This design was run with a modified .lib file in place of the original IHP SG13G2 PDK's. Gate delays, capacitances and power were changed (see the excerpt below), so these are not the results of the original IHP SG13G2. The PDK's .lef, .gds and wire RC files are unchanged.

===== src/rtl/bat_charge_pkg.sv =====
// Shared types, default thresholds and capacity-to-current conversion for the
// battery charge controller.
package bat_charge_pkg;

   localparam int unsigned DEF_ADC_W   = 10;
   localparam int unsigned DEF_VCUTOFF = 614;
   localparam int unsigned DEF_VPRESET = 860;
   localparam int unsigned DEF_VRECHG  = 819;
   localparam int unsigned DEF_TMIN    = 100;
   localparam int unsigned DEF_TMAX    = 900;
   localparam int unsigned DEF_DEB     = 4;
   localparam int unsigned DEF_TIMEOUT = 10_000_000;

   localparam int unsigned CAP_W = 4;
   localparam int unsigned MA_W  = 10;
   localparam int unsigned TO_W  = 24;
   localparam int unsigned DEB_W = 4;

   typedef enum logic [2:0] {
      ST_OFF   = 3'd0,
      ST_TC    = 3'd1,
      ST_CC    = 3'd2,
      ST_CV    = 3'd3,
      ST_DONE  = 3'd4,
      ST_FAULT = 3'd5
   } state_t;

   // Capacity C = 50 + 50*cap mAh, used directly as the 1C current in mA.
   function automatic logic [MA_W-1:0] cap_to_ma(input logic [CAP_W-1:0] cap);
      return MA_W'(32'd50 + 32'd50 * 32'(cap));
   endfunction

   function automatic logic [MA_W-1:0] iset_for(input state_t st,
                                                input logic [CAP_W-1:0] cap);
      logic [MA_W-1:0] ma;
      ma = cap_to_ma(cap);
      case (st)
         ST_TC:        iset_for = ma >> 3;
         ST_CC, ST_CV: iset_for = ma;
         default:      iset_for = '0;
      endcase
   endfunction

endpackage


===== src/rtl/charge_debounce.sv =====
// Counts consecutive valid samples meeting a condition; met fires on the
// sample that completes the DEB-long run.
module charge_debounce
   import bat_charge_pkg::*;
#(
   parameter int unsigned DEB = DEF_DEB
) (
   input  logic clk,
   input  logic rst,
   input  logic clear,
   input  logic sample_valid,
   input  logic cond,
   output logic met
);

   logic [DEB_W-1:0] cnt_q, cnt_d;

   assign met = sample_valid && cond && (cnt_q >= DEB_W'(DEB - 1));

   always_comb begin
      cnt_d = cnt_q;
      if (clear) begin
         cnt_d = '0;
      end else if (sample_valid) begin
         if (!cond)
            cnt_d = '0;
         else if (cnt_q < DEB_W'(DEB))
            cnt_d = cnt_q + DEB_W'(1);
      end
   end

   always_ff @(posedge clk) begin
      if (rst)
         cnt_q <= '0;
      else
         cnt_q <= cnt_d;
   end

endmodule


===== src/rtl/bat_charge_ctrl.sv =====
// Li-ion charge controller: trickle / constant-current / constant-voltage
// sequencing with debounced thresholds, temperature and timeout faults.
module bat_charge_ctrl
   import bat_charge_pkg::*;
#(
   parameter int unsigned ADC_W   = DEF_ADC_W,
   parameter int unsigned VCUTOFF = DEF_VCUTOFF,
   parameter int unsigned VPRESET = DEF_VPRESET,
   parameter int unsigned VRECHG  = DEF_VRECHG,
   parameter int unsigned TMIN    = DEF_TMIN,
   parameter int unsigned TMAX    = DEF_TMAX,
   parameter int unsigned DEB     = DEF_DEB,
   parameter int unsigned TIMEOUT = DEF_TIMEOUT
) (
   input  logic             clk,
   input  logic             rst,
   input  logic             en,
   input  logic [3:0]       sel,
   input  logic             sample_valid,
   input  logic [ADC_W-1:0] vbat_code,
   input  logic [9:0]       ibat_ma,
   input  logic [ADC_W-1:0] vtemp_code,
   output logic             tc,
   output logic             cc,
   output logic             cv,
   output logic             done,
   output logic             fault,
   output logic [9:0]       iset_ma
);

   state_t           state_q, state_d;
   logic [CAP_W-1:0] cap_q, cap_d;
   logic [TO_W-1:0]  to_q, to_d;
   logic             tc_q, cc_q, cv_q, done_q, fault_q;
   logic [MA_W-1:0]  iset_q;

   logic             temp_ok_c, active_c, fault_c, cond_c, met_c, clear_c;
   logic             below_cut_c;
   logic [MA_W-1:0]  cap_ma_c;

   assign cap_ma_c    = cap_to_ma(cap_q);
   assign below_cut_c = vbat_code < ADC_W'(VCUTOFF);
   assign temp_ok_c   = (vtemp_code >= ADC_W'(TMIN)) && (vtemp_code <= ADC_W'(TMAX));
   assign active_c    = (state_q == ST_TC) || (state_q == ST_CC) || (state_q == ST_CV);
   // Timeout fires on the edge where the charging cycle count reaches TIMEOUT.
   assign fault_c     = active_c && ((sample_valid && !temp_ok_c) ||
                                     (to_q >= TO_W'(TIMEOUT - 1)));

   always_comb begin
      cond_c = 1'b0;
      case (state_q)
         ST_TC:   cond_c = !below_cut_c;
         ST_CC:   cond_c = vbat_code >= ADC_W'(VPRESET);
         ST_CV:   cond_c = ibat_ma < (cap_ma_c >> 4);
         ST_DONE: cond_c = vbat_code < ADC_W'(VRECHG);
         default: cond_c = 1'b0;
      endcase
   end

   assign clear_c = (state_d != state_q);

   charge_debounce #(.DEB(DEB)) u_debounce (
      .clk          (clk),
      .rst          (rst),
      .clear        (clear_c),
      .sample_valid (sample_valid),
      .cond         (cond_c),
      .met          (met_c)
   );

   // Next state: disable beats fault beats threshold transitions beats hold.
   always_comb begin
      state_d = state_q;
      cap_d   = cap_q;
      if (!en) begin
         state_d = ST_OFF;
      end else if (fault_c) begin
         state_d = ST_FAULT;
      end else begin
         case (state_q)
            ST_OFF: begin
               if (sample_valid && temp_ok_c) begin
                  state_d = below_cut_c ? ST_TC : ST_CC;
                  cap_d   = sel;
               end
            end
            ST_TC:   if (met_c) state_d = ST_CC;
            ST_CC:   if (met_c) state_d = ST_CV;
            ST_CV:   if (met_c) state_d = ST_DONE;
            ST_DONE: if (met_c) state_d = below_cut_c ? ST_TC : ST_CC;
            default: state_d = state_q;
         endcase
      end
   end

   always_comb begin
      to_d = to_q;
      case (state_q)
         ST_OFF, ST_DONE:    to_d = '0;
         ST_TC, ST_CC, ST_CV:
            if (to_q < TO_W'(TIMEOUT)) to_d = to_q + TO_W'(1);
         default:            to_d = to_q;
      endcase
   end

   always_ff @(posedge clk) begin
      if (rst) begin
         state_q <= ST_OFF;
         cap_q   <= '0;
         to_q    <= '0;
         tc_q    <= 1'b0;
         cc_q    <= 1'b0;
         cv_q    <= 1'b0;
         done_q  <= 1'b0;
         fault_q <= 1'b0;
         iset_q  <= '0;
      end else begin
         state_q <= state_d;
         cap_q   <= cap_d;
         to_q    <= to_d;
         tc_q    <= (state_d == ST_TC);
         cc_q    <= (state_d == ST_CC);
         cv_q    <= (state_d == ST_CV);
         done_q  <= (state_d == ST_DONE);
         fault_q <= (state_d == ST_FAULT);
         iset_q  <= iset_for(state_d, cap_d);
      end
   end

   assign tc      = tc_q;
   assign cc      = cc_q;
   assign cv      = cv_q;
   assign done    = done_q;
   assign fault   = fault_q;
   assign iset_ma = iset_q;

endmodule

===== config.mk =====
export PLATFORM = ihp-sg13g2
export DESIGN_NAME = bat_charge_ctrl
export DESIGN_NICKNAME = d
export VERILOG_FILES = /design/src/rtl/bat_charge_pkg.sv /design/src/rtl/charge_debounce.sv /design/src/rtl/bat_charge_ctrl.sv
export SDC_FILE = /design/constraint.sdc
export NUM_CORES = 1
export LEC_CHECK = 0
export BUFFER_PORTS_ARGS = -buffer_cell sg13g2_buf_2
export CAP_MARGIN = 20
export CORE_MARGIN = 20
export CORE_UTILIZATION = 58
export CTS_CLUSTER_DIAMETER = 150
export DETAILED_ROUTE_END_ITERATION = 12
export LIB_FILES = /design/modified/sg13g2_stdcell_typ_1p20V_25C.lib
export PLACE_DENSITY = 0.89
export SYNTH_ARGS = -nofsm -noshare
export SYNTH_HDL_FRONTEND = slang
export SYNTH_SLANG_ARGS = --single-unit

===== constraint.sdc =====
create_clock -name clk -period 1.5 [get_ports clk]
set_input_delay 0.15 -clock clk [delete_from_list [all_inputs] [get_ports clk]]
set_output_delay 0.15 -clock clk [all_outputs]
set_load 0.01 [all_outputs]

===== ihp-sg13g2_excerpts/config.mk =====
# From ihp-sg13g2/config.mk (excerpt)
# A value set with ?= is a default, which the design's own settings replace.
export DONT_USE_CELLS += \
sg13g2_lgcp_1 \
sg13g2_sighold \
sg13g2_slgcp_1 \
sg13g2_dfrbp_2
export CORE_MARGIN ?= 17.5
export PLACE_DENSITY ?= 0.65
export MIN_ROUTING_LAYER    ?= Metal2
export MAX_ROUTING_LAYER    ?= Metal5

===== ihp-sg13g2_excerpts/tech.lef =====
# From ihp-sg13g2/lef/sg13g2_tech.lef (excerpt)
LAYER Metal1
  TYPE ROUTING ;
  DIRECTION HORIZONTAL ;
  PITCH 0.42 ;
  WIDTH 0.16 ;
END Metal1
LAYER Metal2
  TYPE ROUTING ;
  DIRECTION VERTICAL ;
  PITCH 0.48 ;
  WIDTH 0.20 ;
END Metal2
LAYER Metal3
  TYPE ROUTING ;
  DIRECTION HORIZONTAL ;
  PITCH 0.42 ;
  WIDTH 0.20 ;
END Metal3
LAYER Metal4
  TYPE ROUTING ;
  DIRECTION VERTICAL ;
  PITCH 0.48 ;
  WIDTH 0.20 ;
END Metal4
LAYER Metal5
  TYPE ROUTING ;
  DIRECTION HORIZONTAL ;
  PITCH 0.42 ;
  WIDTH 0.20 ;
END Metal5
# From ihp-sg13g2/lef/sg13g2_stdcell.lef (excerpt)
SITE CoreSite
  CLASS CORE ;
  SIZE 0.48 BY 3.78 ;
END CoreSite

===== ihp-sg13g2_excerpts/setRC.tcl =====
# From ihp-sg13g2/setRC.tcl (excerpt)
# Resistance in kohm and capacitance in pF, per um of wire. Final timing uses extracted values instead.
set_layer_rc -layer Metal2 -resistance 2.53519E-03 -capacitance 1.69121E-04
set_layer_rc -layer Metal3 -resistance 1.54329E-03 -capacitance 1.82832E-04
set_layer_rc -layer Metal4 -resistance 6.31424E-04 -capacitance 1.66454E-04
set_layer_rc -layer Metal5 -resistance 6.84051E-04 -capacitance 8.57431E-05
set_wire_rc -signal -resistance 2.07259E-03 -capacitance 1.73072E-04
set_wire_rc -clock -resistance 2.48603E-03 -capacitance 1.44812E-04

===== ihp-sg13g2_excerpts/modified/cells.lib =====
/* modified .lib: these are not the original PDK's values */
/* An excerpt, not the whole library; the values are the modified ones that the flow read. Cells:
   for some kinds of gate, the type with the most total area after synthesis of run 1. It also
   covers part of the worst setup path after layout of run 1. Delay tables are given for some arcs
   of that path, cut to the rows and columns near its slews and loads. Where several tables fit an
   arc's edges, the slowest sets its delay; tables that set no delay on this path are left out.
   Further tables are examples, with their first few index points only. Everything else is left out.
   */
/* /design/modified/sg13g2_stdcell_typ_1p20V_25C.lib (modified) */
library (sg13g2_stdcell_typ_1p20V_25C) {
  delay_model : table_lookup;
  capacitive_load_unit (1,pf);
  leakage_power_unit : "1pW";
  time_unit : "1ns";
  voltage_unit : "1V";
  input_threshold_pct_fall : 50;
  input_threshold_pct_rise : 50;
  nom_voltage : 1.2;
  output_threshold_pct_fall : 50;
  output_threshold_pct_rise : 50;
  slew_lower_threshold_pct_fall : 20;
  slew_lower_threshold_pct_rise : 20;
  slew_upper_threshold_pct_fall : 80;
  slew_upper_threshold_pct_rise : 80;
  power_lut_template (POWER_7x7ds1) {
    variable_1 : input_transition_time;
    variable_2 : total_output_net_capacitance;
  }
  lu_table_template (TIMING_DELAY_7x7ds1) {
    variable_1 : input_net_transition;
    variable_2 : total_output_net_capacitance;
  }
  power_lut_template (passive_POWER_7x1ds1) {
    variable_1 : input_transition_time;
  }
  cell (sg13g2_a21oi_1) {
    area : 9.072;
    cell_leakage_power : 88.1473;
    pin (Y) {
      direction : "output";
      function : "!((A1*A2)+B1)";
    }
    pin (A1) {
      direction : "input";
      capacitance : 0.00400851;
      rise_capacitance : 0.00397127;
      fall_capacitance : 0.00404575;
    }
    pin (A2) {
      direction : "input";
      capacitance : 0.00405582;
      rise_capacitance : 0.00411744;
      fall_capacitance : 0.0039942;
    }
    pin (B1) {
      direction : "input";
      capacitance : 0.00382813;
      rise_capacitance : 0.0039219;
      fall_capacitance : 0.00373436;
    }
  }
  cell (sg13g2_a221oi_1) {
    area : 14.5152;
    pin (Y) {
      direction : "output";
      function : "!((A1*A2)+(B1*B2)+C1)";
      timing () {
        related_pin : "A2";
        timing_sense : negative_unate;
        timing_type : combinational;
        when : "(A1 * B1 * !B2 * !C1)";
        cell_rise (TIMING_DELAY_7x7ds1) {
          index_1 ("0.0186, 0.0966");
          index_2 ("0.001, 0.0234");
          values ( \
            "0.0854071, 0.229161", \
            "0.107199, 0.251858" \
          );
        }
      }
    }
    pin (A1) {
      direction : "input";
      capacitance : 0.00394551;
      rise_capacitance : 0.00391186;
      fall_capacitance : 0.00397916;
    }
    pin (A2) {
      direction : "input";
      capacitance : 0.00399329;
      rise_capacitance : 0.00405751;
      fall_capacitance : 0.00392907;
    }
    pin (B1) {
      direction : "input";
      capacitance : 0.00388962;
      rise_capacitance : 0.00387856;
      fall_capacitance : 0.00390069;
    }
    pin (B2) {
      direction : "input";
      capacitance : 0.00401738;
      rise_capacitance : 0.00410338;
      fall_capacitance : 0.0039314;
    }
    pin (C1) {
      direction : "input";
      capacitance : 0.00379835;
      rise_capacitance : 0.00390138;
      fall_capacitance : 0.00369531;
    }
  }
  cell (sg13g2_and3_1) {
    area : 12.7008;
    cell_leakage_power : 148.129;
    pin (X) {
      direction : "output";
      function : "(A*B*C)";
      timing () {
        related_pin : "A";
        timing_sense : positive_unate;
        timing_type : combinational;
        cell_rise (TIMING_DELAY_7x7ds1) {
          index_1 ("0.0186, 0.0966, 0.174");
          index_2 ("0.001, 0.0234, 0.039");
          values ( \
            "0.0665263, 0.122476, 0.155009", \
            "0.090058, 0.146385, 0.179131", \
            "0.107188, 0.164651, 0.197413" \
          );
        }
      }
    }
    pin (A) {
      direction : "input";
      capacitance : 0.00309358;
      rise_capacitance : 0.00308489;
      fall_capacitance : 0.00310225;
    }
    pin (B) {
      direction : "input";
      capacitance : 0.00306758;
      rise_capacitance : 0.00311897;
      fall_capacitance : 0.00301619;
    }
    pin (C) {
      direction : "input";
      capacitance : 0.00307743;
      rise_capacitance : 0.00314346;
      fall_capacitance : 0.00301139;
    }
  }
  cell (sg13g2_buf_1) {
    area : 7.2576;
    pin (X) {
      direction : "output";
      function : "A";
      timing () {
        related_pin : "A";
        timing_sense : positive_unate;
        timing_type : combinational;
        cell_fall (TIMING_DELAY_7x7ds1) {
          index_1 ("0.0186, 0.0966, 0.174");
          index_2 ("0.001, 0.0234, 0.039");
          values ( \
            "0.0353079, 0.072287, 0.0956586", \
            "0.0572725, 0.0952311, 0.118647", \
            "0.0706321, 0.109521, 0.13301" \
          );
        }
      }
    }
    pin (A) {
      direction : "input";
      capacitance : 0.00276134;
      rise_capacitance : 0.00279713;
      fall_capacitance : 0.00272554;
    }
  }
  cell (sg13g2_buf_8) {
    area : 23.5872;
    cell_leakage_power : 651.129;
    pin (X) {
      direction : "output";
      function : "A";
    }
    pin (A) {
      direction : "input";
      capacitance : 0.0104503;
      rise_capacitance : 0.0106248;
      fall_capacitance : 0.0102757;
    }
  }
  cell (sg13g2_dfrbpq_1) {
    area : 48.9888;
    cell_leakage_power : 377.782;
    pin (Q) {
      direction : "output";
      function : "IQ";
      timing () {
        related_pin : "CLK";
        timing_sense : non_unate;
        timing_type : rising_edge;
        cell_rise (TIMING_DELAY_7x7ds1) {
          index_1 ("0.0186, 0.0966, 0.174");
          index_2 ("0.0234, 0.039");
          values ( \
            "0.21934, 0.262223", \
            "0.257105, 0.300103", \
            "0.282398, 0.325384" \
          );
        }
      }
    }
    pin (CLK) {
      direction : "input";
      capacitance : 0.00254811;
      rise_capacitance : 0.0027318;
      fall_capacitance : 0.00233379;
      internal_power () {
        rise_power (passive_POWER_7x1ds1) {
          index_1 ("0.0186, 0.0966, 0.174");
          values ( \
            "0.0202156, 0.0195087, 0.019557" \
          );
        }
      }
    }
    pin (D) {
      direction : "input";
      capacitance : 0.00130605;
      rise_capacitance : 0.00129677;
      fall_capacitance : 0.00131534;
    }
    pin (RESET_B) {
      direction : "input";
      capacitance : 0.00467973;
      rise_capacitance : 0.00468886;
      fall_capacitance : 0.00467211;
    }
    ff (IQ,IQN) {
      clear : "RESET_B'";
      clocked_on : "CLK";
      next_state : "D";
    }
  }
  cell (sg13g2_inv_1) {
    area : 5.4432;
    cell_leakage_power : 59.853;
    pin (Y) {
      direction : "output";
      function : "!(A)";
      timing () {
        related_pin : "A";
        timing_sense : negative_unate;
        timing_type : combinational;
        cell_rise (TIMING_DELAY_7x7ds1) {
          index_1 ("0.0186, 0.0966, 0.174");
          index_2 ("0.001, 0.0234");
          values ( \
            "0.0123388, 0.0509381", \
            "0.0239, 0.0764274", \
            "0.0296756, 0.096618" \
          );
        }
      }
    }
    pin (A) {
      direction : "input";
      capacitance : 0.0025807;
      rise_capacitance : 0.00262728;
      fall_capacitance : 0.00253414;
    }
  }
  cell (sg13g2_mux2_1) {
    area : 18.144;
    cell_leakage_power : 145.34;
    pin (X) {
      direction : "output";
      function : "(!S*A0)+(S*A1)";
      timing () {
        related_pin : "A0";
        timing_sense : positive_unate;
        timing_type : combinational;
        cell_rise (TIMING_DELAY_7x7ds1) {
          index_1 ("0.0186, 0.0966");
          index_2 ("0.001, 0.0234, 0.039");
          values ( \
            "0.0474351, 0.0898365, 0.116489", \
            "0.068758, 0.111359, 0.138069" \
          );
        }
      }
    }
    pin (A0) {
      direction : "input";
      capacitance : 0.00369813;
      rise_capacitance : 0.0037546;
      fall_capacitance : 0.00364165;
    }
    pin (A1) {
      direction : "input";
      capacitance : 0.00383653;
      rise_capacitance : 0.00389278;
      fall_capacitance : 0.00378029;
    }
    pin (S) {
      direction : "input";
      capacitance : 0.00671691;
      rise_capacitance : 0.00677846;
      fall_capacitance : 0.00665536;
    }
  }
  cell (sg13g2_nand2_1) {
    area : 7.2576;
    cell_leakage_power : 59.3093;
    pin (Y) {
      direction : "output";
      function : "!(A*B)";
    }
    pin (A) {
      direction : "input";
      capacitance : 0.00395372;
      rise_capacitance : 0.00401087;
      fall_capacitance : 0.00389658;
    }
    pin (B) {
      direction : "input";
      capacitance : 0.00408002;
      rise_capacitance : 0.00424156;
      fall_capacitance : 0.00391847;
    }
  }
  cell (sg13g2_nand3b_1) {
    area : 12.7008;
    pin (Y) {
      direction : "output";
      function : "!(!A_N*B*C)";
      timing () {
        related_pin : "A_N";
        timing_sense : positive_unate;
        timing_type : combinational;
        cell_rise (TIMING_DELAY_7x7ds1) {
          index_1 ("0.0966, 0.174");
          index_2 ("0.001, 0.0234, 0.039");
          values ( \
            "0.0565421, 0.0982861, 0.126112", \
            "0.0701331, 0.11216, 0.140023" \
          );
        }
      }
    }
    pin (A_N) {
      direction : "input";
      capacitance : 0.00304491;
      rise_capacitance : 0.00308595;
      fall_capacitance : 0.00300385;
    }
    pin (B) {
      direction : "input";
      capacitance : 0.00407313;
      rise_capacitance : 0.00421794;
      fall_capacitance : 0.00392831;
    }
    pin (C) {
      direction : "input";
      capacitance : 0.00409608;
      rise_capacitance : 0.00426228;
      fall_capacitance : 0.00392989;
    }
  }
  cell (sg13g2_nor2_1) {
    area : 7.2576;
    cell_leakage_power : 48.9249;
    pin (Y) {
      direction : "output";
      function : "!(A+B)";
      timing () {
        related_pin : "A";
        timing_sense : negative_unate;
        timing_type : combinational;
        cell_rise (TIMING_DELAY_7x7ds1) {
          index_1 ("0.0186, 0.0966, 0.174");
          index_2 ("0.001, 0.0234");
          values ( \
            "0.0222324, 0.091646", \
            "0.0347736, 0.108141", \
            "0.041588, 0.122534" \
          );
        }
      }
      internal_power () {
        related_pin : "B";
        rise_power (POWER_7x7ds1) {
          index_1 ("0.0186, 0.0966");
          index_2 ("0.001, 0.0234");
          values ( \
            "0.00276967, 0.00328771", \
            "0.00266624, 0.00297364" \
          );
        }
      }
    }
    pin (A) {
      direction : "input";
      capacitance : 0.00285824;
      rise_capacitance : 0.00283145;
      fall_capacitance : 0.00288503;
    }
    pin (B) {
      direction : "input";
      capacitance : 0.00274392;
      rise_capacitance : 0.0028132;
      fall_capacitance : 0.00267462;
    }
  }
  cell (sg13g2_o21ai_1) {
    area : 9.072;
    cell_leakage_power : 82.316;
    pin (Y) {
      direction : "output";
      function : "!((A1+A2)*B1)";
      timing () {
        related_pin : "B1";
        timing_sense : negative_unate;
        timing_type : combinational;
        when : "(!A1 * A2)";
        cell_fall (TIMING_DELAY_7x7ds1) {
          index_1 ("0.0186, 0.0966");
          index_2 ("0.001, 0.0234");
          values ( \
            "0.0210674, 0.0865405", \
            "0.0354099, 0.113784" \
          );
        }
      }
      internal_power () {
        related_pin : "B1";
        rise_power (POWER_7x7ds1) {
          index_1 ("0.0186, 0.0966, 0.174");
          index_2 ("0.001, 0.0234, 0.039");
          values ( \
            "0.00222672, 0.00290197, 0.00289195", \
            "0.00202507, 0.00259164, 0.00264287", \
            "0.00222003, 0.00240144, 0.00258072" \
          );
        }
      }
    }
    pin (A1) {
      direction : "input";
      capacitance : 0.00320297;
      rise_capacitance : 0.00329097;
      fall_capacitance : 0.00311497;
    }
    pin (A2) {
      direction : "input";
      capacitance : 0.00317357;
      rise_capacitance : 0.00335116;
      fall_capacitance : 0.00299598;
    }
    pin (B1) {
      direction : "input";
      capacitance : 0.00304915;
      rise_capacitance : 0.00313464;
      fall_capacitance : 0.00296366;
    }
  }
  cell (sg13g2_or3_1) {
    area : 12.7008;
    cell_leakage_power : 65.8384;
    pin (X) {
      direction : "output";
      function : "(A+B+C)";
    }
    pin (A) {
      direction : "input";
      capacitance : 0.00259423;
      rise_capacitance : 0.00260481;
      fall_capacitance : 0.00258366;
    }
    pin (B) {
      direction : "input";
      capacitance : 0.00252763;
      rise_capacitance : 0.00256438;
      fall_capacitance : 0.00249088;
    }
    pin (C) {
      direction : "input";
      capacitance : 0.00240308;
      rise_capacitance : 0.00249939;
      fall_capacitance : 0.00230678;
    }
  }
  cell (sg13g2_or4_1) {
    area : 14.5152;
    pin (X) {
      direction : "output";
      function : "(A+B+C+D)";
      timing () {
        related_pin : "B";
        timing_sense : positive_unate;
        timing_type : combinational;
        cell_fall (TIMING_DELAY_7x7ds1) {
          index_1 ("0.0186, 0.0966");
          index_2 ("0.001, 0.0234, 0.039");
          values ( \
            "0.105168, 0.15559, 0.179507", \
            "0.120554, 0.171066, 0.195088" \
          );
        }
      }
    }
    pin (A) {
      direction : "input";
      capacitance : 0.00258785;
      rise_capacitance : 0.00260102;
      fall_capacitance : 0.00257468;
    }
    pin (B) {
      direction : "input";
      capacitance : 0.00249715;
      rise_capacitance : 0.00253225;
      fall_capacitance : 0.00246206;
    }
    pin (C) {
      direction : "input";
      capacitance : 0.00246439;
      rise_capacitance : 0.00251537;
      fall_capacitance : 0.00241342;
    }
    pin (D) {
      direction : "input";
      capacitance : 0.00238229;
      rise_capacitance : 0.00248657;
      fall_capacitance : 0.00227801;
    }
  }
  cell (sg13g2_tiehi) {
    area : 7.2576;
    cell_leakage_power : 34.8397;
    pin (L_HI) {
      direction : "output";
      function : "1";
    }
  }
  cell (sg13g2_xor2_1) {
    area : 14.5152;
    cell_leakage_power : 166.335;
    pin (X) {
      direction : "output";
      function : "(A^B)";
      timing () {
        related_pin : "A";
        timing_sense : non_unate;
        timing_type : combinational;
        cell_rise (TIMING_DELAY_7x7ds1) {
          index_1 ("0.0186, 0.0966");
          index_2 ("0.001, 0.0234, 0.039");
          values ( \
            "0.0475682, 0.15444, 0.227637", \
            "0.0707451, 0.181251, 0.254686" \
          );
        }
      }
    }
    pin (A) {
      direction : "input";
      capacitance : 0.00551546;
      rise_capacitance : 0.0055811;
      fall_capacitance : 0.0054498;
    }
    pin (B) {
      direction : "input";
      capacitance : 0.00493019;
      rise_capacitance : 0.0050081;
      fall_capacitance : 0.00485227;
    }
  }
}

Results with the modified .lib:
; Word level (Yosys, flattened, before mapping)
; Index checks and enable logic that the tools add are counted.
[classes]
n_addsub = 4
multipliers = 2
div = 0
order_cmp = 10
eq_ne = 12
n_shift = 0
muxes = 19
n_bitwise = 0
n_reduce_logical = 19
[ops]
columns = op, n
row1 = one-hot mux 24 bit (2 select lines), 1
row2 = "adder 24 x 1 -> 24 bit, second input constant", 1
row3 = "greater-or-equal comparator 24 bit, second input constant", 1
row4 = "< comparator 24 bit, second input constant", 1
row5 = 2-to-1 mux 24 bit, 1
row6 = 2-to-1 mux 4 bit, 6
row7 = 2-to-1 mux 3 bit, 7
row8 = "adder 6 x 10 -> 10 bit, first input constant", 2
row9 = "< comparator 10 bit, second input constant", 2
row10 = one-hot mux 10 bit (2 select lines), 1
row11 = "multiplier 5 x 4 -> 9 bit, first input constant", 2
row12 = one-hot mux 3 bit (5 select lines), 1
row13 = "equality test 3 x 2 -> 1 bit, second input constant", 4
row14 = "greater-or-equal comparator 10 bit, second input constant", 1
row15 = "greater-or-equal comparator 10 x 7 -> 1 bit, second input constant", 1
row16 = "<= comparator 10 bit, second input constant", 1
row17 = < comparator 10 x 6 -> 1 bit, 1
row18 = "equality test 3 bit, second input constant", 3
row19 = "equality test 3 x 1 -> 1 bit, second input constant", 2
row20 = logical AND 1 bit, 6
row21 = OR reduction 2 bit, 3
row22 = "adder 4 x 1 -> 4 bit, second input constant", 1
row23 = "greater-or-equal comparator 4 x 2 -> 1 bit, second input constant", 1
row24 = "< comparator 4 x 3 -> 1 bit, second input constant", 1
row25 = other kinds (10), 15
[totals]
ff_bits = 50
latchBits = 0
ram_bits = 0
mem_bits_ro = 0
inputBits = 38
out_inout_bits = 15
elab_cells = 76
n_memories = 0

; Longest topological paths before layout
; Gate-level depths: netlist of run 1.
[logic_depth]
ltp_word = 13
ltp_mapped = 12
depth_no_buf = 9

; Hierarchy
; Synthesis of run 1 repeated with hierarchy kept, for this count alone.
[hier_totals]
hier_cells = 443
area_unflattened_um2 = 6283.2
[by_module_without_submodules]
columns = module, n_inst, cells_per_inst, area_per_inst_um2, seq_area_each_um2
row1 = bat_charge_ctrl, 1, 416, 5867.7, 2253.5
row2 = charge_debounce, 1, 27, 415.5, 196.0

; Worst setup path after synthesis of run 1
; OpenSTA, ideal clock, no wires.
[synth_timing]
path_type = flip-flop to flip-flop
start = reg cap_q[1]
end = reg iset_q[3], in the netlist iset_ma[3]
setup_ps = 114
arrival_time_ps = 1093
t_required_ps = 1386
slack_ps = 293
stages_incl_launch_ff = 12
n_path_buf = 2
synth_period_minus_slack_ps = 1207
path_cell_list = dfrbpq_1 buf_8 nand3_1 a21o_1 a21o_1 a221oi_1 nand4_1 a21o_1 or4_1 buf_1 nor2_1 a21o_1
[synth_via]
elab_chain_len = 13
word_cells_on_any_way = 24
cone_classes = add/sub: 2 / mul: 2 / order compare: 1 / eq/ne: 3 / mux: 13 / reduce/logical: 3
[synth_lines]
columns = item, line_no
row1 = start: declaration, bat_charge_ctrl.sv:32  ; logic [CAP_W-1:0] cap_q, cap_d;
row2 = start signal: assignment, bat_charge_ctrl.sv:119  ; cap_q <= cap_d;
row3 = multiplier 5 x 4 -> 9 bit, bat_charge_pkg.sv:30  ; return MA_W'(32'd50 + 32'd50 * 32'(cap));
row4 = adder 6 x 10 -> 10 bit, bat_charge_pkg.sv:30
row5 = < comparator 10 x 6 -> 1 bit, bat_charge_ctrl.sv:54  ; ST_CV: cond_c = ibat_ma < (cap_ma_c >> 4);
row6 = one-hot mux 1 bit (4 select lines), bat_charge_ctrl.sv:51  ; case (state_q)
row7 = logical AND 1 bit (2 in a row), charge_debounce.sv:18  ; assign met = sample_valid && cond && (cnt_q >= DEB_W'(DEB - 1));
row8 = 2-to-1 mux 3 bit (on tied branches), --
row9 = one-hot mux 3 bit (5 select lines), bat_charge_ctrl.sv:80  ; case (state_q)
row10 = 2-to-1 mux 3 bit, bat_charge_ctrl.sv:77  ; end else if (fault_c) begin
row11 = 2-to-1 mux 3 bit, bat_charge_ctrl.sv:75  ; if (!en) begin
row12 = equality test 3 x 2 -> 1 bit, bat_charge_pkg.sv:37  ; case (st)
row13 = OR reduction 2 bit, bat_charge_pkg.sv:37
row14 = one-hot mux 10 bit (2 select lines) *, bat_charge_pkg.sv:37
row15 = end signal: assignment, bat_charge_ctrl.sv:126  ; iset_q <= iset_for(state_d, cap_d);
row16 = end: declaration, bat_charge_ctrl.sv:35  ; logic [MA_W-1:0] iset_q;
; Mark *: on every way between the ends. The rest lies on a longest branch, timed or not.
; A chain may end at the register's enable or synchronous reset.

; Final worst setup path of run 1
[layout_timing]
start = reg cap_q[3]
end = reg iset_q[3], in the netlist iset_ma[3]
; The elaborated chain is that of the path after synthesis.

; Cells and area after synthesis of run 1, for the excerpt's cell types
[synth_cell_usage]
columns = cell_type, n, area_um2
row1 = dfrbpq_1, 50, 2449.4
row2 = nor2_1, 61, 442.7
row3 = o21ai_1, 30, 272.2
row4 = xor2_1, 16, 232.2
row5 = nand2_1, 30, 217.7
row6 = mux2_1, 8, 145.2
row7 = a21oi_1, 14, 127.0
row8 = inv_1, 23, 125.2
row9 = buf_8, 5, 117.9
row10 = a221oi_1, 8, 116.1
row11 = and3_1, 8, 101.6
row12 = or3_1, 7, 88.9
row13 = buf_1, 11, 79.8
row14 = nand3b_1, 5, 63.5
row15 = or4_1, 2, 29.0
row16 = tiehi, 1, 7.3
row17 = types not in the excerpt (18), 130, 1360.6
row18 = all cells, 409, 5976.5

; Cell delays on the worst setup path of the routed design of run 1
; With extracted wires. A load is pins plus wire; the timer also models wire resistance, so a delay can differ from the table's value at that load.
[layout_launch]
path_type = flip-flop to flip-flop
launch_clk_at_ns = 0.1487
[layout_arcs]
columns = cell_type, arc, edge_in_out, input_wire_delay_ns, in_slew_ns, fanout, load_pF, cell_delay_ns, out_arrival_ns
row1 = dfrbpq_1, CLK->Q, rise->rise, 0.0000, 0.0296, 7, 0.0304, 0.2437, 0.3924
row2 = buf_1, A->X, rise->rise, 0.0001, 0.1273, 8, 0.0376, 0.1321, 0.5246
row3 = nand2b_1, A_N->Y, rise->rise, 0.0005, 0.1066, 2, 0.0087, 0.0710, 0.5960
row4 = o21ai_1, B1->Y, rise->fall, 0.0000, 0.0365, 1, 0.0063, 0.0404, 0.6365
row5 = a221oi_1, A2->Y, fall->rise, 0.0000, 0.0408, 2, 0.0099, 0.1489, 0.7854
row6 = nand3b_1, A_N->Y, rise->rise, 0.0002, 0.1347, 1, 0.0071, 0.0747, 0.8602
row7 = nand4_1, A->Y, rise->fall, 0.0001, 0.0349, 2, 0.0124, 0.0987, 0.9590
row8 = buf_1, A->X, fall->fall, 0.0002, 0.1067, 2, 0.0086, 0.0718, 1.0311
row9 = a21o_1, A1->X, fall->fall, 0.0001, 0.0252, 4, 0.0151, 0.0968, 1.1280
row10 = or4_1, B->X, fall->fall, 0.0001, 0.0450, 7, 0.0298, 0.1704, 1.2985
row11 = nor2_1, A->Y, fall->rise, 0.0003, 0.0711, 1, 0.0052, 0.0443, 1.3430
row12 = a21o_1, B1->X, rise->rise, 0.0001, 0.0355, 1, 0.0038, 0.0493, 1.3924
[layout_path_end]
arrival_time_ns = 1.3924
t_required_ns = 1.5367
slack_ns = 0.1442

Results with the modified .lib:
==> results of run 1 <==
## flip-flops by register name, indices dropped and copies added (netlist names), 3 cells and up
| register | flops |
|---|---|
| iset_ma | 10 |
| to_q | 24 |
| state_q | 3 |
| cap_q | 4 |
| u_debounce.cnt_q | 4 |
## cells by family after synthesis
logic type	Yosys count	synth area share, %
flops	50	41.0
simple gates	216	32.5
mux	9	2.76
compound gates	64	11.0
buf+inv	41	5.80
other cells	1	0.121
xor+xnor	28	6.80
## power groups by stage
stage / registers [mW] / logic, mW / clock network (mW)
after floorplan: 3.39 / 0.257 / 0
after global placement: 3.39 / 0.344 / 0
after detailed placement: 3.39 / 0.350 / 0
after CTS: 3.36 / 0.351 / 0.834
after global routing: 3.36 / 0.409 / 0.881
final: 3.36 / 0.377 / 0.812
## path summary, 6_finish.rpt
kind / cells past startpoint / end / slack, ns
max: 11 / iset_ma[3]$_SDFF_PP0_ / 0.14
min: 2 / state_q[1]$_SDFF_PP0_ / 0.10
max reg2reg: 11 / iset_ma[3]$_SDFF_PP0_ / 0.14
min reg2reg: 2 / u_debounce.cnt_q[3]$_SDFFE_PP0P_ / 0.28
## cell usage after synthesis (all sizes together)
| library cell | n | area, um2 |
|---|---|---|
| inv | 23 | 125 |
| or2 | 9 | 81.6 |
| xor2 | 16 | 232 |
| nor4 | 6 | 65.3 |
| or4 | 2 | 29.0 |
| nand3b | 5 | 63.5 |
| nand2 | 31 | 229 |
| a22oi | 4 | 43.4 |
| nor2 | 61 | 443 |
| buf | 18 | 221 |
| and3 | 8 | 102 |
| mux2 | 9 | 165 |
| tiehi | 1 | 7.26 |
| nand3 | 15 | 136 |
| a21o | 8 | 102 |
| nand4 | 19 | 207 |
| nor3 | 18 | 163 |
| a221oi | 8 | 116 |
| nand2b | 7 | 63.5 |
| and4 | 2 | 30.8 |
| dfrbpq | 50 | 2450 |
| nor2b | 17 | 158 |
| o21ai | 30 | 272 |
| and2 | 9 | 81.6 |
| a21oi | 14 | 127 |
| xnor2 | 12 | 174 |
| or3 | 7 | 88.9 |
## metrics by stage
stage / total power, mW / cell area (um2) / cells / utilization [%] / setup slack [ns]
2_1_floorplan: 3.64 / 6330 / 458 / - / 0.293
3_3_place_gp: 3.73 / 6690 / 507 / 67.2 / 0.163
3_5_place_dp: 3.74 / 6690 / 507 / 67.2 / 0.111
4_1_cts: 4.54 / 6870 / 522 / 69.0 / 0.0966
5_1_grt: 4.65 / 6910 / 528 / 69.5 / 0.0379
6_report: 4.55 / 6910 / 528 / 69.5 / 0.144
## timing repair
item                                    in CTS  in global routing
hold buffers                                 0                  0
endpoints found under the setup margin       0                 13
setup buffers                                0                  6
## area by class of cell
class | instances | area share (%)
Multi-Input combinational cell | 317 | 45.9
Sequential cell | 50 | 35.4
Timing Repair Buffer | 73 | 9.11
Tie cell | 50 | 5.25
Clock buffer | 15 | 2.52
Inverter | 23 | 1.81
## layer usage
layer / part of all wire, % / up-vias / track usage (%) / wire, um
Metal2: 57 / 1321 / 21.3 / 6220
Metal5: 0.28 / - / 0 / 31
Metal1: - / 1633 / - / -
Metal3: 38 / 88 / 10.5 / 4160
Metal4: 4.7 / 2 / 0.0473 / 516
==> results.txt, run 1 <==
Mapped Avg Cell Area -> 14.6 um2
Longest Clk Path Bufs -> 2
DIE HEIGHT -> 142 um
Worst path buffer plus inverter count -> 2
Combinational share of power -> 8.3%
Worst r2r src -> cap_q[3]$_SDFF_PP0_
Worst EP arrival -> 1.39 ns
# nets final -> 562
Site Rows -> 26
CTS buffer count -> 9
LEAKAGE -> 142 nW
Vias in the first global route -> 3030
Slew headroom -> 89.3%
Sw Pwr -> 0.468 mW
Root buffer cell -> buf_4
GRT Util Overall -> 7.61%
I/O Pins -> 53
Sequential share of the synthesized area -> 41.0%
H-tree lvl count -> 3
Slowest library cell on the worst path -> dfrbpq_1
Via count -> 3044
Fin Hold WS -> 0.103 ns
Register area -> 2450 um2
Crit Path Class -> register to register
Min Tclk post-route -> 1.36 ns
Layout cell share with drive strength beyond 1 -> 12.9%
Pins over their fanout limit -> 0
Crit share post-route -> 90.4%
Internal power -> 4.08 mW
Largest net degree at the start of global routing -> 9
Final setup viols -> 0
Synthesized cell area -> 5980 um2
Most frequent cells in the layout -> nor2_1, buf_2, dfrbpq_1, tiehi
Final count of hold timing violations -> 0
FMAX -> 738 MHz
Mapped Cells -> 409
CTS resizes -> 0
Avg WL per Cell -> 20.7 um
Max-cap violations -> 0
Worst-skew pair later-pin latency -> 0.15 ns
Commonest non-fill, non-tap cell in the layout -> nor2_1
DR vias/cell -> 5.77
DR iter-0 viols -> 179
Filler cell count -> 522
First-pass GRT wire length -> 17.5 mm
Setup_tns -> 0 ns
Switching Share -> 10.3%
Kind of cell adding the most delay to the critical path -> simple AND/OR/NAND/NOR gates
PortBufs -> 52
CP Cell Sequence -> buf_1, nand2b_1, o21ai_1, a221oi_1, nand3b_1, nand4_1, buf_1, a21o_1, or4_1, nor2_1, a21o_1
Startpoint Class -> register
CP startpoint -> cap_q[3]$_SDFF_PP0_
DRC violations left -> 0
Hold crit path type -> input pin to register
Die ar. -> 20000 um2
Sequential Power Share -> 73.9%
Detailed Route WL -> 10.9 mm
Antenna-violating nets left -> 0
Core Footprint -> 9950 um2
PD cells -> 658 nW/um2
TAP cells -> 0
Pin slew with the least headroom to its limit -> 0.268 ns
Total gr overflow -> 0
Initial antenna violation count -> 0
Critical Path End Type -> register
Clock power frac -> 17.8%
GP Congestion -> 0.487
CTS tree -> done
Max-slew violations -> 0
Clock transition at the registers of the reported paths -> 0.03 ns
YS warnings -> 1
Clock sinks -> 50
Drt first pass iters -> 4
Data required, critical path -> 1.54 ns
Clk_skew -> 0.00418 ns
Starting Density -> 60.0%
Horiz. Die Dim -> 142 um
RSZ-0062 raised after global routing -> no
N_diodes -> 0
Yosys cell types -> 34
HP Start -> rst
Status -> finished, final reports clean
Synth Register Bits -> 50
Post-DP HPWL -> 8.94 mm
Worst path max stage delay -> 0.24 ns
Layout overhead on the synthesized area -> 15.7%
Max VDD drop -> 13.9 mV
Area of the multi-input gates -> 3170 um2
Worst Path Max Fanout -> 8
(Power assumes the default switching activity.)
==> run 2: changes to the inputs <==
--- a/config.mk
+++ b/config.mk
@@ -7,6 +7,7 @@
 export LEC_CHECK = 0
 export BUFFER_PORTS_ARGS = -buffer_cell sg13g2_buf_2
 export CAP_MARGIN = 20
+export CORE_ASPECT_RATIO = 0.8
 export CORE_MARGIN = 20
 export CORE_UTILIZATION = 58
 export CTS_CLUSTER_DIAMETER = 150
@@ -16,3 +17,4 @@
 export SYNTH_ARGS = -nofsm -noshare
 export SYNTH_HDL_FRONTEND = slang
 export SYNTH_SLANG_ARGS = --single-unit
+export TNS_END_PERCENT = 10
Results with the modified .lib:
==> results.txt, run 2 (synthesis results as in run 1) <==
Max VDD drop -> 10.6 mV (-24%)
LEAKAGE -> 142 nW (+0.16%)
Final setup viols -> 0 (unchanged)
Setup_tns -> 0 ns (unchanged)
Register area -> 2450 um2 (about the same)
DRC violations left -> 0 (unchanged)
Biggest register -> to_q
I/O Pins -> 53 (unchanged)
Layout cell share with drive strength beyond 1 -> 13.2% (+0.29 points)
Min Tclk post-route -> 1.40 ns (+0.0419 ns)
Final count of hold timing violations -> 0 (unchanged)
Final Instance Area -> 6890 um2 (-0.31%)
Startpoint Class -> register
Avg WL per Cell -> 21.8 um (+5.6%)
Most frequent cells in the layout -> nor2_1, buf_2, tiehi, dfrbpq_1
Routed wl Metal3 -> 4.94 mm (+19%)
Post-DP HPWL -> 9.27 mm (+3.7%)
Max-cap violations -> 0 (unchanged)
Longest Clk Path Bufs -> 2 (unchanged)
N_diodes -> 0 (unchanged)
Area of the multi-input gates -> 3170 um2 (unchanged)
Horiz. Die Dim -> 153 um (+8.5%)
CTS tree -> done
DR vias/cell -> 6.04 (+4.7%)
Critical Path End Type -> register
Worst Path Max Fanout -> 7 (-1)
# nets final -> 558 (-0.71%)
Max reg flops -> 24 (unchanged)
Worst EP arrival -> 1.42 ns (+0.03 ns)
Total power draw -> 4.56 mW (+0.15%)
Dpl cell area -> 6690 um2 (unchanged)
Die ar. -> 20100 um2 (+0.26%)
Layout overhead on the synthesized area -> 15.3%
GRT Util Overall -> 7.61% (about the same)
Final core occ -> 70.0% (+0.52 points)
Crit share post-route -> 93.2% (+2.8 points)
Site Rows -> 23 (-12%)
Via count -> 3164 (+3.9%)
TAP cells -> 0 (unchanged)
Drt first pass iters -> 4 (unchanged)
H-tree lvl count -> 3 (unchanged)
CP Cell Sequence -> buf_1, xnor2_1, a221oi_1, a221oi_1, nand3b_1, nand4_1, buf_4, and4_2, o21ai_1, nand4_1, a21oi_1
Data required, critical path -> 1.53 ns (about the same)
Max-slew violations -> 0 (unchanged)
Starting Density -> 60.7% (+0.64 points)
Status -> finished, final reports clean
Clock transition at the registers of the reported paths -> 0.03 ns (about the same)
Worst path max stage delay -> 0.22 ns (-0.02 ns)
Initial antenna violation count -> 0 (unchanged)
Clk_skew -> 0.00478 ns (+0.000600 ns)
Largest net degree at the start of global routing -> 9 (unchanged)
Pins over their fanout limit -> 0 (unchanged)
Detailed Route WL -> 11.4 mm (+4.8%)
Hold crit path type -> input pin to register
Total gr overflow -> 0 (unchanged)
Filler cell count -> 484 (-7.3%)
Slew headroom -> 88.7% (-0.58 points)
Worst-skew pair later-pin latency -> 0.15 ns (about the same)
Antenna-violating nets left -> 0 (unchanged)
Root buffer cell -> buf_4
Commonest non-fill, non-tap cell in the layout -> nor2_1
DR iter-0 viols -> 188 (+5.0%)
Hold_buf cts -> 0 (unchanged)
Core Footprint -> 9850 um2 (-1.1%)
WL Metal4 -> 445 um (-14%)
Metal2 wire length -> 6.07 mm (-2.4%)
CTS buffer count -> 9 (unchanged)
DIE HEIGHT -> 131 um (-7.6%)
GP Congestion -> 0.522 (+7.3%)
Pin slew with the least headroom to its limit -> 0.283 ns (+0.0146 ns)
Crit Path Class -> register to register
FMAX -> 715 MHz (-3.0%)
PortBufs -> 52 (unchanged)
Clock sinks -> 50 (unchanged)
First-pass GRT wire length -> 18.5 mm (+5.3%)
Vias in the first global route -> 3123 (+3.1%)
PD cells -> 661 nW/um2 (+0.47%)
Slowest library cell on the worst path -> dfrbpq_2
run 2: cell types whose count changed in the layout (fill, tap and decap cells not counted):
cell | previous run | this run
buf_1 | 24 | 20
buf_4 | 9 | 10
buf_2 | 55 | 54
dfrbpq_2 | 0 | 1
dfrbpq_1 | 50 | 49
run 2: path summary, 6_finish.rpt:
check | start | end | slack [ns] | cells after the start
worst max-delay path | cap_q[1]$_SDFF_PP0_ | u_debounce.cnt_q[0]$_SDFFE_PP0P_ | 0.10 | 11
worst min-delay path | rst | cap_q[0]$_SDFF_PP0_ | 0.12 | 2
worst max register to register | cap_q[1]$_SDFF_PP0_ | u_debounce.cnt_q[0]$_SDFFE_PP0P_ | 0.10 | 11
worst min register to register | u_debounce.cnt_q[3]$_SDFFE_PP0P_ | u_debounce.cnt_q[3]$_SDFFE_PP0P_ | 0.26 | 2
run 2: critical path, delay by kind of cell (launching register included):
kind                   cells  cell delay, ns
XOR/XNOR                   1            0.14
AO/OA/AOI/OAI              4            0.35
flip-flops                 1            0.22
AND/OR/NAND/NOR            4            0.38
buffers and inverters      2            0.18
run 2: area by class of cell:
type	count	area share (%)
inverter	23	1.82
multi-input combinational	317	46.0
timing repair buffer	69	8.79
clock buffer	15	2.53
tie	50	5.26
sequential	50	35.6
run 2: metal layers:
layer | vias to the layer above | track usage [%] | part of all wire [%]
Metal5 | - | 0 | 0
Metal4 | 0 | 0 | 3.9
Metal1 | 1618 | - | -
Metal3 | 108 | 11.8 | 43
Metal2 | 1438 | 19.6 | 53
run 2: timing repair:
item                                    in CTS  in global routing
hold endpoints to repair                     0                  0
resized for setup                            0                  1
endpoints found under the setup margin       0                 19
setup buffers                                0                  2
run 2: stage by stage:
stage | hold slack [ns] | std cells | setup slack [ns]
floorplan | 0.240 | 458 | 0.293
CTS | 0.116 | 522 | 0.00435
finish | 0.121 | 524 | 0.102
detailed placement | 0.252 | 507 | 0.0192
global route | 0.116 | 524 | -0.0154
global placement | 0.249 | 507 | 0.144
run 2: where the power goes:
| group | internal [mW] | switching [mW] |
|---|---|---|
| Combinational | 0.199 | 0.179 |
| Sequential | 3.35 | 0.0114 |
| Clock | 0.529 | 0.289 |
| Total | 4.08 | 0.479 |
==> run 3: changes to the inputs <==
--- a/config.mk
+++ b/config.mk
@@ -9,11 +9,13 @@
 export CAP_MARGIN = 20
 export CORE_ASPECT_RATIO = 0.8
 export CORE_MARGIN = 20
-export CORE_UTILIZATION = 58
+export CORE_UTILIZATION = 63
 export CTS_CLUSTER_DIAMETER = 150
 export DETAILED_ROUTE_END_ITERATION = 12
 export LIB_FILES = /design/modified/sg13g2_stdcell_typ_1p20V_25C.lib
-export PLACE_DENSITY = 0.89
+export MAX_ROUTING_LAYER = Metal4
+export PLACE_DENSITY = 0.95
+export RECOVER_POWER = 25
 export SYNTH_ARGS = -nofsm -noshare
 export SYNTH_HDL_FRONTEND = slang
 export SYNTH_SLANG_ARGS = --single-unit
==> constraint.sdc (replaced) <==
create_clock -name clk -period 1.8 [get_ports clk]
set_input_delay 0.18 -clock clk [delete_from_list [all_inputs] [get_ports clk]]
set_output_delay 0.18 -clock clk [all_outputs]
set_load 0.01 [all_outputs]
Results with the modified .lib:
==> results.txt, run 3 (synthesis results as in run 1) <==
Max-cap violations -> 0 (unchanged)
Final setup viols -> 0 (unchanged)
DIE HEIGHT -> 127 um (-2.8%)
Starting Density -> 66.3% (+5.6 points)
Clock sinks -> 50 (unchanged)
LEAKAGE -> 111 nW (-22%)
Startpoint Class -> register
Total gr overflow -> 0 (unchanged)
CP Cell Sequence -> buf_1, buf_1, xnor2_1, a221oi_1, a221oi_1, or2_1, nand4_1, or3_1, a22oi_1, nand2_2, o21ai_1
CP startpoint -> cap_q[3]$_SDFF_PP0_
Pin slew with the least headroom to its limit -> 0.286 ns (+0.00348 ns)
H-tree lvl count -> 3 (unchanged)
Layout overhead on the synthesized area -> 14.3%
Status -> finished, final reports clean
Worst EP arrival -> 1.62 ns (+0.20 ns)
Layout cell share with drive strength beyond 1 -> 9.40% (-3.8 points)
Initial antenna violation count -> 0 (unchanged)
# nets final -> 555 (-0.54%)
TAP cells -> 0 (unchanged)
Largest net degree at the start of global routing -> 9 (unchanged)
Horiz. Die Dim -> 149 um (-3.0%)
HP Start -> rst
Most frequent cells in the layout -> nor2_1, dfrbpq_1, tiehi, buf_2, buf_1
Post-DP HPWL -> 9.26 mm (about the same)
Critical Path End Type -> register
Kind of cell adding the most delay to the critical path -> simple AND/OR/NAND/NOR gates
Dpl cell area -> 6680 um2 (-0.14%)
Final cell count without fillers -> 521 (-0.57%)
Biggest register -> to_q
Antenna-violating nets left -> 0 (unchanged)
Final count of hold timing violations -> 0 (unchanged)
DR iter-0 viols -> 208 (+11%)
Max-slew violations -> 0 (unchanged)
Min Tclk post-route -> 1.59 ns (+0.194 ns)
Setup_tns -> 0 ns (unchanged)
Longest Clk Path Bufs -> 2 (unchanged)
Final Instance Area -> 6830 um2 (-0.92%)
FMAX -> 628 MHz (-12%)
PD cells -> 554 nW/um2 (-16%)
Hold_buf cts -> 0 (unchanged)
Slew headroom -> 88.6% (-0.14 points)
Core Footprint -> 9020 um2 (-8.4%)
Crit Path Class -> register to register
DRC violations left -> 0 (unchanged)
PortBufs -> 52 (unchanged)
Via count -> 3125 (-1.2%)
Clk_skew -> 0.00463 ns (-0.000150 ns)
Post CTS Setup Buffer Count -> 0 (unchanged)
Final core occ -> 75.7% (+5.7 points)
Hold crit path type -> input pin to register
CTS buffer count -> 9 (unchanged)
Die ar. -> 18900 um2 (-5.7%)
N_diodes -> 0 (unchanged)
Avg WL per Cell -> 22.0 um (+0.65%)
GRT Util Overall -> 11.8% (+4.2 points)
First-pass GRT wire length -> 18.7 mm (+1.1%)
Worst Path Max Fanout -> 8 (+1)
Commonest non-fill, non-tap cell in the layout -> nor2_1
Pins over their fanout limit -> 0 (unchanged)
Worst path buffer plus inverter count -> 2 (unchanged)
Site Rows -> 22 (-4.3%)
DR vias/cell -> 6.00 (-0.66%)
GP Congestion -> 0.595 (+14%)
Max VDD drop -> 7.91 mV (-25%)
Root buffer cell -> buf_4
Total power draw -> 3.78 mW (-17%)
Worst path max stage delay -> 0.19 ns (-0.03 ns)
Slowest library cell on the worst path -> nand4_1
RSZ-0062 raised after global routing -> no
Placed cell count -> 506 (-0.20%)
Clock transition at the registers of the reported paths -> 0.03 ns (about the same)
CTS tree -> done
Data required, critical path -> 1.83 ns (+0.30 ns)
CTS resizes -> 0 (unchanged)
Max reg flops -> 24 (unchanged)
Worst-skew pair later-pin latency -> 0.15 ns (about the same)
Worst r2r src -> cap_q[3]$_SDFF_PP0_
Vias in the first global route -> 3078 (-1.4%)
Drt first pass iters -> 4 (unchanged)
Crit share post-route -> 88.4% (-4.8 points)
I/O Pins -> 53 (unchanged)
Detailed Route WL -> 11.5 mm (about the same)
==> run 3: cell types whose count changed in the layout (fill, tap and decap cells not counted), sizes merged <==
cell	previous run	this run
buf	84	81
==> run 3: routing by layer <==
layer / share of wire, % / vias to the layer above / routed length [um] / track usage, %
Metal1: - / 1614 / - / -
Metal2: 51 / 1375 / 5900 / 22.3
Metal3: 43 / 136 / 4900 / 12.7
Metal4: 5.7 / 0 / 658 / 0.175
Metal5: 0 / - / 0 / -
==> run 3: where the power goes <==
group	switching (mW)	internal [mW]	total, mW
Combinational	0.150	0.151	0.301
Sequential	0.00812	2.79	2.80
Clock	0.243	0.441	0.683
Total	0.401	3.38	3.78
==> run 3: worst reg2reg max path, delay by kind of cell (launching register included) <==
kind | cells | stage delay (ns)
and+or+nand+nor | 4 | 0.47
AOI/OAI and AO/OA | 4 | 0.44
buffers and inverters | 2 | 0.25
DFF | 1 | 0.18
xor gates and xnor gates | 1 | 0.14
==> run 3: path summary, 6_finish.rpt <==
path	end	depth (start not counted)	slack (ns)
worst max-delay path	iset_ma[4]$_SDFF_PP0_	11	0.21
worst min register to register	u_debounce.cnt_q[3]$_SDFFE_PP0P_	2	0.27
worst min-delay path	cap_q[2]$_SDFF_PP0_	2	0.14
worst max register to register	iset_ma[4]$_SDFF_PP0_	11	0.21
==> run 3: per-stage QoR <==
stage               setup WS, ns  hold slack [ns]
floorplan                  0.593            0.240
global placement           0.401            0.247
detailed placement         0.279            0.261
CTS                        0.262            0.130
global route               0.117            0.127
finish                     0.208            0.138
==> run 3: area by class of cell <==
cell class              count  area, um2
fillers                   417       2190
multi-input cells         317       3170
clock buffers              15        174
flip-flops and latches     50       2450
tie cells                  50        363
inverters                  23        125
repair buffers             66        546
